$ cat src/rtl/program_loader.sv
// ============================================================================
// program_loader: streams host bytes into big-endian words in instruction memory, then pulses start.
// Revision: 1.0
// ============================================================================
`default_nettype none

module program_loader #(
  parameter logic [31:0] BASE_ADDR = 32'h0000_0000,
  parameter int          MAX_WORDS = 1024,
  parameter int          CNT_W     = 16
) (
  input  logic             clk,
  input  logic             reset,
  input  logic             load_req,
  input  logic             abort,
  input  logic [7:0]       in_data,
  input  logic             in_valid,
  output logic             in_ready,
  output logic [31:0]      i_addr,
  output logic [31:0]      instruction,
  output logic             i_enable,
  output logic             i_write,
  output logic             program_load,
  output logic             start,
  output logic             busy,
  output logic             error,
  output logic [CNT_W-1:0] word_count
);

  typedef enum logic [2:0] {
    S_IDLE  = 3'd0,
    S_LEN   = 3'd1,
    S_DATA  = 3'd2,
    S_WRITE = 3'd3,
    S_DONE  = 3'd4,
    S_ERR   = 3'd5
  } state_t;

  state_t           state_q, state_d;
  logic [1:0]       byte_idx_q, byte_idx_d;
  logic [23:0]      shift_q, shift_d;
  logic [CNT_W-1:0] length_q, length_d;
  logic [CNT_W-1:0] word_count_q, word_count_d;
  logic [31:0]      i_addr_q, i_addr_d;
  logic [31:0]      instruction_q, instruction_d;

  logic             accept;
  logic [31:0]      assembled;
  logic [CNT_W-1:0] wc_next;

  assign in_ready  = (state_q == S_LEN) || (state_q == S_DATA);
  assign accept    = in_valid && in_ready;
  assign assembled = {shift_q, in_data};
  assign wc_next   = word_count_q + {{(CNT_W-1){1'b0}}, 1'b1};

  always_comb begin
    state_d       = state_q;
    byte_idx_d    = byte_idx_q;
    shift_d       = shift_q;
    length_d      = length_q;
    word_count_d  = word_count_q;
    i_addr_d      = i_addr_q;
    instruction_d = instruction_q;

    case (state_q)
      S_IDLE, S_ERR: begin
        if (load_req) begin
          state_d      = S_LEN;
          word_count_d = '0;
          byte_idx_d   = 2'd0;
        end
      end
      S_LEN: begin
        if (abort) begin
          state_d = S_IDLE;
        end else if (accept) begin
          shift_d    = assembled[23:0];
          byte_idx_d = byte_idx_q + 2'd1;
          if (byte_idx_q == 2'd3) begin
            if (assembled == 32'd0) begin
              state_d = S_DONE;
            end else if (assembled > 32'(MAX_WORDS)) begin
              state_d = S_ERR;
            end else begin
              length_d = assembled[CNT_W-1:0];
              state_d  = S_DATA;
            end
          end
        end
      end
      S_DATA: begin
        if (abort) begin
          state_d = S_IDLE;
        end else if (accept) begin
          shift_d    = assembled[23:0];
          byte_idx_d = byte_idx_q + 2'd1;
          if (byte_idx_q == 2'd3) begin
            // Address is latched here so it holds steady through and after WRITE.
            instruction_d = assembled;
            i_addr_d      = BASE_ADDR + (32'(word_count_q) << 2);
            state_d       = S_WRITE;
          end
        end
      end
      S_WRITE: begin
        // The strobe is already out this cycle, so the word counts even on abort.
        word_count_d = wc_next;
        if (abort) begin
          state_d = S_IDLE;
        end else if (wc_next == length_q) begin
          state_d = S_DONE;
        end else begin
          state_d = S_DATA;
        end
      end
      S_DONE: begin
        state_d = S_IDLE;
      end
      default: begin
        state_d = S_IDLE;
      end
    endcase
  end

  always_ff @(posedge clk) begin
    if (reset) begin
      state_q       <= S_IDLE;
      byte_idx_q    <= 2'd0;
      shift_q       <= '0;
      length_q      <= '0;
      word_count_q  <= '0;
      i_addr_q      <= '0;
      instruction_q <= '0;
    end else begin
      state_q       <= state_d;
      byte_idx_q    <= byte_idx_d;
      shift_q       <= shift_d;
      length_q      <= length_d;
      word_count_q  <= word_count_d;
      i_addr_q      <= i_addr_d;
      instruction_q <= instruction_d;
    end
  end

  assign i_addr       = i_addr_q;
  assign instruction  = instruction_q;
  assign i_enable     = (state_q == S_WRITE);
  assign i_write      = (state_q == S_WRITE);
  assign program_load = (state_q == S_LEN) || (state_q == S_DATA) || (state_q == S_WRITE);
  assign start        = (state_q == S_DONE);
  assign busy         = (state_q != S_IDLE) && (state_q != S_ERR);
  assign error        = (state_q == S_ERR);
  assign word_count   = word_count_q;

endmodule

`default_nettype wire

$ cat config.mk
export PLATFORM = ihp-sg13g2
export DESIGN_NAME = program_loader
export DESIGN_NICKNAME = d
export VERILOG_FILES = /design/src/rtl/program_loader.sv
export SDC_FILE = /design/constraint.sdc
export NUM_CORES = 1
export LEC_CHECK = 0
export BUFFER_PORTS_ARGS = -buffer_cell sg13g2_buf_4
export CORE_MARGIN = 25
export CORE_UTILIZATION = 50
export DETAILED_ROUTE_END_ITERATION = 10
export PLACE_DENSITY = 0.86
export RECOVER_POWER = 25
export SETUP_SLACK_MARGIN = 0.3
export SLEW_MARGIN = 20
export SYNTH_ARGS = -nofsm -noshare
export SYNTH_HDL_FRONTEND = slang
export SYNTH_SLANG_ARGS = --single-unit
$ cat constraint.sdc
create_clock -name clk -period 1.5 [get_ports clk]
set_input_delay 0.225 -clock clk [delete_from_list [all_inputs] [get_ports clk]]
set_output_delay 0.225 -clock clk [all_outputs]
set_load 0.005 [all_outputs]
# Word level (Yosys, flattened, before mapping)
# Index checks and enable logic that the tools add are counted.
# classes
n_reduce_logical	17
bitwise_logic	3
n_addsub	2
n_eq_ne	15
order_cmp	1
n_mux	18
# op_table
operator	count
$mux W3	11
$gt A32 B11 Y1 const B	1
$logic_not A32 Y1	1
$pmux W16 S2	1
$add A16 B1 Y16 const B	1
$eq A16 B16 Y1	1
$mux W16	1
$pmux W3 S4	1
$ne A3 B3 Y1 const B	3
$reduce_and A4 Y1	2
$eq A3 B2 Y1 const B	2
$eq A3 B3 Y1 const B	2
$mux W2	3
$ne A3 B2 Y1 const B	2
$reduce_and A6 Y1	1
$reduce_and A5 Y1	1
$ne A2 B2 Y1 const B	2
$pmux W2 S2	1
$reduce_bool A2 Y1	2
$reduce_or A2 Y1	2
$eq A3 B1 Y1 const B	1
$logic_not A3 Y1	1
$not A1 Y1	3
$reduce_and A3 Y1	1
other kinds (7)	9
# totals
regBits	109

# Depth between registers and ports, before layout
# Gate-level depths: netlist of run 1.
# depth
depth_word	7
mapped_depth	10

# Least setup slack after synthesis of run 1
# No wires, ideal clock.
# synth_timing
path_type	reg2reg
start	register word_count_q[7] (netlist: word_count[7])
end	register state_q[2]
setup_ps	138
path_slack_ps	-156
arrival_time_ps	1518
n_path_buf	2
stages_incl_launch_ff	10
required_time_ps	1362
path_cell_list	dfrbpq_1 > buf_16 > nand4_1 > buf_4 > nor4_2 > mux2_1 > a221oi_1 > nand4_1 > or3_1 > a221oi_1
# synth_via
elab_chain_len	5
# synth_lines
item	line_no	rtl
from (decl)	43	logic [CNT_W-1:0] word_count_q, word_count_d;
from (signal assigned)	139	word_count_q <= word_count_d;
$add A16 B1 Y16	54	assign wc_next = word_count_q + {{(CNT_W-1){1'b0}}, 1'b1};
$eq A16 B16 Y1	110	end else if (wc_next == length_q) begin
$mux W3	110	
$mux W3	108	if (abort) begin
$pmux W3 S4	65	case (state_q)
to (signal assigned)	135	state_q <= state_d;
to (decl)	39	state_t state_q, state_d;
# No other way between the ends.
# A chain may end at the register's enable or synchronous reset.

# Worst setup path after layout of run 1
# layout_timing
start	register word_count_q[2] (netlist: word_count[2])
end	register state_q[2]
# Same word-level chain as after synthesis.

==> results of run 1 <==
[kinds of logic after synthesis]
family / synth area share, %
other: 0.1421
buffers and inverters: 7.211
XOR/XNOR: 1.847
multiplexers: 3.393
AND/OR/NAND/NOR: 22.88
AO/OA/AOI/OAI: 12.26
flip-flops: 52.27
[cells in the final DEF, fill, tap and decap left out, types with 11 or more instances in the layout]
master / instances
buf_4: 48
tiehi: 109
dfrbpq_1: 94
mux2_1: 17
a21oi_2: 33
buf_1: 100
dfrbpq_2: 15
buf_2: 21
nor3_1: 11
inv_1: 15
nand2_2: 29
tielo: 16
o21ai_1: 21
nor2_1: 19
a21oi_1: 68
dlygate4sd2_1: 40
and2_1: 21
buf_16: 22
nand3_1: 12
nand2_1: 121
buf_8: 23
[where the power goes]
group	switching [mW]	internal (mW)	total [mW]
clock network	0.906	1.69	2.60
registers	0.0591	4.04	4.10
logic	0.717	0.747	1.46
total	1.68	6.48	8.16
[cell type report]
cell class | instances | area [um2] | share of cell area, %
Clock inverter | 3 | 16.33 | 0.1116
Multi-Input combinational cell | 444 | 4523 | 30.92
Tie cell | 125 | 907.2 | 6.200
Timing Repair Buffer | 225 | 2898 | 19.80
Clock buffer | 29 | 836.4 | 5.717
Inverter | 14 | 83.46 | 0.5704
Sequential cell | 109 | 5367 | 36.68
[path summary, 6_finish.rpt]
check,cells past startpoint,end
max,10,state_q[2]
min reg2reg,2,i_addr[5]
max reg2reg,10,state_q[2]
min,3,instruction[4]
[what timing repair did]
| item | in CTS | in global routing |
|---|---|---|
| resized for setup | 40 | 131 |
| endpoints found under the setup margin | 103 | 107 |
| pin swaps | 8 | 46 |
| setup buffers | 12 | 28 |
[stage by stage]
stage                     instance area [um2]  TNS, ps
after detailed placement                12510   -268.1
after CTS                               13600   -686.1
after floorplan                         11210   -86.34
after global routing                    14630    -3553
after global placement                  12510   -125.5
final                                   14630    -1488
[flip-flops by register name (all words and copies together), names as in the netlist]
signal and cells:
i_addr 16, shift_q 24, state_q 3, instruction 32
length_q 16, word_count 16, byte_idx_q 2
[worst min-delay path, cell delays in order]
cell and delay, ps:
buf_4 70, nand2_2 30, a21oi_2 40
[metal layers]
metal,vias to the layer above,share of wire (%),track usage (%)
Metal4,6,9.1,0.1940
Metal5,-,0.13,0
Metal1,2701,-,-
Metal3,362,42,12.81
Metal2,2657,49,19.70
==> impl_results.md, run 1 <==
- DR pass1 iterations: 5
- Crit start category: register
- Post-Route Skew: 4.396 ps
- Total gr overflow: 0
- Height of the die: 192.9 um
- Crit Path Class: register to register
- Cells after Synth: 637
- Clock sinks: 109
- CTS clock-pin slew for the worst setup and hold paths: 30 ps
- WL Metal2: 13.12 mm
- Gpl congestion: 0.5085
- Total routed wirelength: 26.81 mm
- Die ar.: 37220 um2
- Hold Buf Count CTS: 0
- Number of fillers in the final layout: 777
- Crit path capture type: register
- Via-per-instance ratio: 6.034
- Yosys top cell by area: dfrbpq_1
- Final Cycle Share: 107.8%
- Hold WS: 108.3 ps
- Synth unique cells: 32
- Register area share after synthesis: 52.27%
- CTS H-tree lvls: 4
- Critical Path RT: 1660 ps
- Vias: 5726
- Cell area after synthesis: 10220 um2
- CTS tree: built
- Min Tclk post-route: 1616 ps
- Layout Nets: 949
- Synth Warn #: 1
- CTS root buffer: buf_8
- Final hold viol count: 0
- Clock Tree Buf Depth: 2
- Drt drc: 0
- # Max-Cap Violations: 0
- Worst hold-check path type: input pin to register
- Util after Layout: 73.63%
- Hold Path Origin: in_data[4]
- Metal3 Wirelength: 11.21 mm
- Syn avg cell area: 16.04 um2
- CP delay by family, top: simple AND/OR/NAND/NOR gates
- Layout cell share with drive strength beyond 1: 22.87%
- Arrival @ worst endpoint: 1780 ps
- Placed insts: 877
- Final Non-Filler Cells: 949
- Ports: 100
- Die width: 192.9 um
- Number of CTS-inserted buffers: 17
- Synth area leaders: dfrbpq_1 52%, nand2_1 11%, a21oi_1 9.0%, buf_1 3.9%, mux2_1 3.0%
- Synth top area share: 52.27%
- Metal4 wire length: 2.442 mm
- Tap cells: 0
- Power Dens Cells: 557.6 nW/um2
- Peak VDD IR: 0.008983 V
- Status: finished with violations
- Leakage: 456.4 nW
- Slew Limit Fails: 0
- Avg WL per Cell: 28.25 um
- Initial core utilization: 51.41%
- Crit path cell chain: nand4_1 > buf_4 > nor4_2 > buf_2 > mux2_1 > a221oi_1 > nand4_1 > buf_2 > or3_1 > a221oi_1
- Vias in the first global route: 5181
- Largest net degree at the start of global routing: 17
- Worst r2r src: word_count[2]
- Register bit total from synthesis: 109
- Final setup margin: -116.5 ps
- N_diodes: 0
- Worst Path Max Fanout: 4
- Initial antenna violation count: 0
- Most common cell in the synthesized netlist: nand2_1
- # setup viols final: 19
- GRT Resource Usage Total: 7.983%
- Worst stage delay on the critical path: 180 ps
- Slew margin rel.: 90.84%
- Max-fanout violation count: 1
- Worst Path Buf+Inv: 3
- Port Buf Inserts: 83
- HPWL Detailed: 16.51 mm
- Slew @ Worst Pin: 229.6 ps
- Dpl ws: -76.77 ps
- Core Region: 19870 um2
- Failing checks: fanout limit, setup timing
- Critical Path Source: word_count[2]
- Primary FF master, synth: dfrbpq_1
- RSZ-0062 raised after global routing: yes
- Syn-to-layout area delta: 43.23%
- Crit-path slowest cell: dfrbpq_2
- R2R setup slack: -120 ps
- First-pass GRT wire length: 33.97 mm
- Worst skew pair latency: 300 ps
- First DRT Iteration DRCs: 423
- Top cells by count, synth: 150 x nand2_1, 109 x dfrbpq_1, 101 x a21oi_1
- Site Rows: 37
- Achievable frequency: 618.6 MHz
- Pwr Total: 8.159 mW
- Final ANT Viol Nets: 0
No activity file was read; power rests on OpenSTA's default activity.
==> run 2: changes to the inputs <==
CAP_MARGIN = 5   (was unset)
CORE_UTILIZATION = 45   (was 50)
PLACE_DENSITY = 0.77   (was 0.86)
clock period = 1.6 ns   (was 1.5 ns; I/O delays follow)
==> impl_results.md, run 2 (same netlist as run 1, synthesis figures left out) <==
- Status: finished with violations
- Failing checks: fanout limit
- CTS H-tree lvls: 4 (unchanged)
- Site Rows: 39 (+5.4%)
- Internal: 5.750 mW (-11%)
- Height of the die: 200.7 um (+4.0%)
- Post-Route Skew: 8.508 ps (+4.112 ps)
- Ports: 100 (unchanged)
- Die width: 200.7 um (+4.0%)
- Initial core utilization: 46.27% (-5.1 points)
- Peak VDD IR: 0.006698 V (-25%)
- Final Cycle Share: 95.29% (-12 points)
- Critical Path Source: word_count[2]
- RSZ-0062 raised after global routing: yes
- Avg WL per Cell: 23.81 um (-16%)
- CTS clock-pin slew for the worst setup and hold paths: 30 ps (about the same)
- NetSw: 1.365 mW (-19%)
- Total gr overflow: 0 (unchanged)
- Syn-to-layout area delta: 33.61%
- CTS tree: built
- Min Tclk post-route: 1525 ps (-91.77 ps)
- Arrival @ worst endpoint: 1690 ps (-90 ps)
- Commonest non-fill, non-tap cell in the layout: nand2_1
- Logic pwr share: 12.3% (-5.6 points)
- N_diodes: 0 (unchanged)
- Hold Path Origin: in_data[3]
- CTS root buffer: buf_8
- Die ar.: 40270 um2 (+8.2%)
- Slew @ Worst Pin: 223.3 ps (-6.302 ps)
- Sw Ratio: 19.19% (-1.4 points)
- Via-per-instance ratio: 5.327 (-12%)
- Worst Path Max Fanout: 7 (+3)
- Crit Path Class: register to register
- Crit start category: register
- Core Region: 22080 um2 (+11%)
- Power Dens Cells: 521.4 nW/um2 (-6.5%)
- Clock Tree Buf Depth: 2 (unchanged)
- Achievable frequency: 655.9 MHz (+6.0%)
- Worst Path Buf+Inv: 1 (-2)
- Port Buf Inserts: 83 (unchanged)
- Layout cell share with drive strength beyond 1: 14.41% (-8.5 points)
- Crit-path slowest cell: dfrbpq_2
- Critical Path RT: 1760 ps (+100 ps)
- Most frequent cells in the layout: 149 x nand2_1, 109 x tiehi, 97 x buf_1
- Final hold viol count: 0 (unchanged)
- Crit path capture type: register
- Slew margin rel.: 91.09% (+0.25 points)
- Final ANT Viol Nets: 0 (unchanged)
- Clock sinks: 109 (unchanged)
- Hold Buf Count CTS: 0 (unchanged)
- Tap cells: 0 (unchanged)
- Drt drc: 0 (unchanged)
- Initial antenna violation count: 0 (unchanged)
- Vias in the first global route: 4994 (-3.6%)
- Pwr Total: 7.116 mW (-13%)
- Worst stage delay on the critical path: 180 ps (about the same)
- Seq pwr share: 54.1% (+3.9 points)
- First DRT Iteration DRCs: 286 (-32%)
- CP delay by family, top: simple AND/OR/NAND/NOR gates
- # Max-Cap Violations: 0 (unchanged)
- HPWL Detailed: 16.84 mm (+2.0%)
- Total routed wirelength: 21.98 mm (-18%)
- Setup_tns: 0 ps (+1488 ps)
- Max-fanout violation count: 1 (unchanged)
- Worst r2r src: word_count[2]
- DR pass1 iterations: 4 (-1)
- Power share of the clock group: 33.6% (+1.7 points)
- Slew Limit Fails: 0 (unchanged)
- GRT Resource Usage Total: 7.324% (-0.66 points)
- Crit path cell chain: buf_1 > nand3_1 > nor2_1 > mux4_1 > o21ai_1 > nand4_1 > or3_1 > a221oi_1
- Number of CTS-inserted buffers: 17 (unchanged)
- Vias: 4917 (-14%)
- Final setup margin: 75.30 ps (+191.8 ps)
- First-pass GRT wire length: 33.35 mm (-1.8%)
- Worst skew pair latency: 300 ps (about the same)
- Layout Nets: 923 (-2.7%)
- Worst hold-check path type: input pin to register
- # setup viols final: 0 (-19)
- Dpl ws: -34.73 ps (+42.03 ps)
- Leakage: 602.6 nW (+32%)
- Gpl congestion: 0.5318 (+4.6%)
- Largest net degree at the start of global routing: 17 (unchanged)
- Max reg flops: 32 (unchanged)
run 2: path summary, 6_finish.rpt:
| kind | end | slack [ps] | cells after the start |
|---|---|---|---|
| max reg2reg | state_q[2] | 80 | 8 |
| min reg2reg | instruction[17] | 290 | 2 |
| min | shift_q[3] | 120 | 3 |
| max | state_q[2] | 80 | 8 |
run 2: cell type report:
class	instances	area, um2
Inverter	14	79.83
Sequential cell	109	5374
Tie cell	125	907.2
Fill cell	1151	8430
Clock inverter	3	16.33
Clock buffer	29	836.4
Multi-Input combinational cell	444	4237
Timing Repair Buffer	199	2197
run 2: repair_timing:
action,CTS,global route
resized for setup,27,36
setup buffers,13,11
pin swaps,14,8
endpoints found under the setup margin,70,103
run 2: worst reg2reg max path: stages, from the launching register on:
cell	delay, ps
dfrbpq_2	180
buf_1	160
nand3_1	170
nor2_1	160
mux4_1	180
o21ai_1	90
nand4_1	160
or3_1	160
a221oi_1	110
run 2: power groups by stage:
stage          clock [mW]  sequential [mW]  combinational (mW)
2_1_floorplan           0             3.84               0.467
5_1_grt              2.53             3.86               0.974
4_1_cts              2.43             3.84               0.774
3_3_place_gp            0             3.87               0.733
6_report             2.39             3.85               0.873
3_5_place_dp            0             3.87               0.736
run 2: through the flow:
| step | hold WS, ps | std cells | area (um2) | utilization [%] |
|---|---|---|---|---|
| floorplan | 262.7 | 760 | 11170 | - |
| global placement | 277.2 | 867 | 12390 | 56.11 |
| detailed placement | 280.9 | 867 | 12390 | 56.11 |
| CTS | 108.8 | 912 | 13410 | 60.75 |
| global route | 97.93 | 923 | 13650 | 61.82 |
| finish | 123.9 | 923 | 13650 | 61.82 |
run 2: metal layers:
metal / vias up / routed length [um] / global-route usage [%] / part of all wire, %
Metal1: 2636 / - / - / -
Metal2: 2174 / 11140 / 17.48 / 51
Metal3: 107 / 10190 / 12.29 / 46
Metal4: 0 / 646 / 0.04467 / 2.9
Metal5: - / 0 / 0 / 0
==> run 3: changes to the inputs <==
CORE_UTILIZATION = 40   (was 45)
PLACE_DENSITY = 0.71   (was 0.77)
REMOVE_ABC_BUFFERS = 1   (was unset)
==> impl_results.md, run 3 (same netlist as run 1, synthesis figures left out) <==
- CP delay by family, top: simple AND/OR/NAND/NOR gates
- Max-fanout violation count: 1 (unchanged)
- Total routed wirelength: 20.99 mm (-4.5%)
- Achievable frequency: 660.1 MHz (+0.65%)
- Initial antenna violation count: 0 (unchanged)
- Vias in the first global route: 5011 (+0.34%)
- Avg WL per Cell: 23.06 um (-3.1%)
- Tap cells: 0 (unchanged)
- First-pass GRT wire length: 32.79 mm (-1.7%)
- RSZ-0062 raised after global routing: yes
- Status: finished with violations
- Setup_tns: 0 ps (unchanged)
- CTS root buffer: buf_8
- Arrival @ worst endpoint: 1680 ps (about the same)
- Crit Path Class: register to register
- Worst Path Max Fanout: 5 (-2)
- Util after Layout: 54.73% (-7.1 points)
- Hold WS: 123.6 ps (-0.2880 ps)
- Clock Tree Buf Depth: 2 (unchanged)
- Commonest non-fill, non-tap cell in the layout: nand2_1
- # setup viols final: 0 (unchanged)
- Slew @ Worst Pin: 218.5 ps (-4.827 ps)
- Leakage: 764.5 nW (+27%)
- Total gr overflow: 0 (unchanged)
- Port Buf Inserts: 83 (unchanged)
- Crit start category: register
- Worst-case reg-to-reg path depth: 8 (unchanged)
- CTS clock-pin slew for the worst setup and hold paths: 30 ps (about the same)
- Crit-path slowest cell: dfrbpq_1
- Number of CTS-inserted buffers: 17 (unchanged)
- Peak VDD IR: 0.006454 V (-3.7%)
- # Max-Cap Violations: 0 (unchanged)
- Gpl congestion: 0.4997 (-6.0%)
- Worst hold-check path type: input pin to register
- Crit path cell chain: nand4_1 > buf_2 > or3_1 > mux2_1 > nor4_2 > nand4_1 > or3_1 > a221oi_1
- Largest net degree at the start of global routing: 17 (unchanged)
- Syn-to-layout area delta: 32.33%
- GRT Resource Usage Total: 6.361% (-0.96 points)
- WHS Path Cells: 3 (unchanged)
- Power Dens Cells: 518.0 nW/um2 (-0.65%)
- Pwr Total: 7.002 mW (-1.6%)
- Max reg flops: 32 (unchanged)
- Site Rows: 41 (+5.1%)
- N_diodes: 0 (unchanged)
- Ports: 100 (unchanged)
- Final Cycle Share: 94.68% (-0.61 points)
- Failing checks: fanout limit
- CTS tree: built
- Post-route design area: 13520 um2 (-0.96%)
- WP depth: 8 (unchanged)
- HPWL Detailed: 16.39 mm (-2.7%)
- Multi-input gate area: 4233 um2 (about the same)
- DR pass1 iterations: 4 (unchanged)
- Worst Path Buf+Inv: 1 (unchanged)
- Die ar.: 44020 um2 (+9.3%)
- Min Tclk post-route: 1515 ps (-9.788 ps)
- Slew Limit Fails: 0 (unchanged)
- Worst skew pair latency: 300 ps (about the same)
- Drt drc: 0 (unchanged)
- Number of fillers in the final layout: 1403 (+22%)
- Worst stage delay on the critical path: 190 ps (about the same)
- Critical Path RT: 1760 ps (about the same)
- Slew margin rel.: 91.29% (+0.19 points)
- Die width: 209.8 um (+4.6%)
- First DRT Iteration DRCs: 243 (-15%)
- Crit path capture type: register
- Layout cell share with drive strength beyond 1: 13.08% (-1.3 points)
- Core Region: 24700 um2 (+12%)
- Final hold viol count: 0 (unchanged)
- Layout Nets: 922 (-0.11%)
- CTS H-tree lvls: 4 (unchanged)
- Initial core utilization: 41.36% (-4.9 points)
- Post-Route Skew: 3.695 ps (-4.812 ps)
- Final ANT Viol Nets: 0 (unchanged)
- Vias: 4839 (-1.6%)
- Clock sinks: 109 (unchanged)
- Reg area: 5360 um2 (-0.27%)
- Height of the die: 209.8 um (+4.6%)
- Placed cell areas: 12320 um2 (-0.57%)
- Via-per-instance ratio: 5.318 (-0.18%)
- Most frequent cells in the layout: 148 x nand2_1, 109 x tiehi, 99 x a21oi_1
==> run 3: cell count changes in the layout (fill, tap and decap cells not counted), moves of 2 or more <==
cell      before  now
a21oi_1       95   99
a21oi_2        6    2
buf_1         97   87
buf_2         22   20
dfrbpq_1      90   98
dfrbpq_2      19   11
inv_2          2    0
nor2_1        23   25
nor2_2         4    2
nor4_1         6    4
nor4_2         6    8
==> run 3: layout make-up <==
type | count | share of cell area, %
clock buffers | 17 | 5.544
clock inverters | 3 | 0.1208
inverters | 14 | 0.6040
multi-input cells | 444 | 31.32
flip-flops and latches | 109 | 39.65
tie cells | 125 | 6.711
repair buffers | 198 | 16.05
==> run 3: where the power goes <==
part           switching, mW  internal [mW]  total, mW
registers             0.0579           3.78       3.84
clock network          0.770           1.50       2.27
logic                  0.492          0.395      0.887
total                   1.32           5.68       7.00
==> run 3: per-layer routing <==
metal   global-route usage (%)  wire, um  vias up
Metal5                       0         0        -
Metal1                       -         -     2627
Metal3                   11.00      9963       62
Metal2                   14.78     10630     2150
Metal4                 0.02941       388        0
==> run 3: worst paths after layout <==
kind	from	end	slack (ps)
setup reg to reg	word_count[1]	state_q[2]	90
setup / recovery	word_count[1]	state_q[2]	90
hold reg to reg	length_q[12]	length_q[12]	280
hold / removal	in_data[4]	instruction[4]	120
==> run 3: through the flow <==
| stage | worst slack, ps | instances |
|---|---|---|
| 2_1_floorplan | -182.3 | 692 |
| 3_3_place_gp | 30.70 | 862 |
| 3_5_place_dp | -22.37 | 862 |
| 4_1_cts | 63.58 | 891 |
| 5_1_grt | -29.91 | 910 |
| 6_report | 85.08 | 910 |
==> run 3: worst reg2reg max path, stage delays in order (launching register included) <==
cell and delay [ps]:
dfrbpq_1 190, nand4_1 110, buf_2 130, or3_1 180
mux2_1 150, nor4_2 150, nand4_1 170, or3_1 160
a221oi_1 130
==> run 3: repair_timing <==
item | CTS | global route
setup buffers | 9 | 19
setup endpoints to repair | 92 | 110
hold buffers | 0 | 0
resized for setup | 29 | 28
pin swaps | 12 | 12
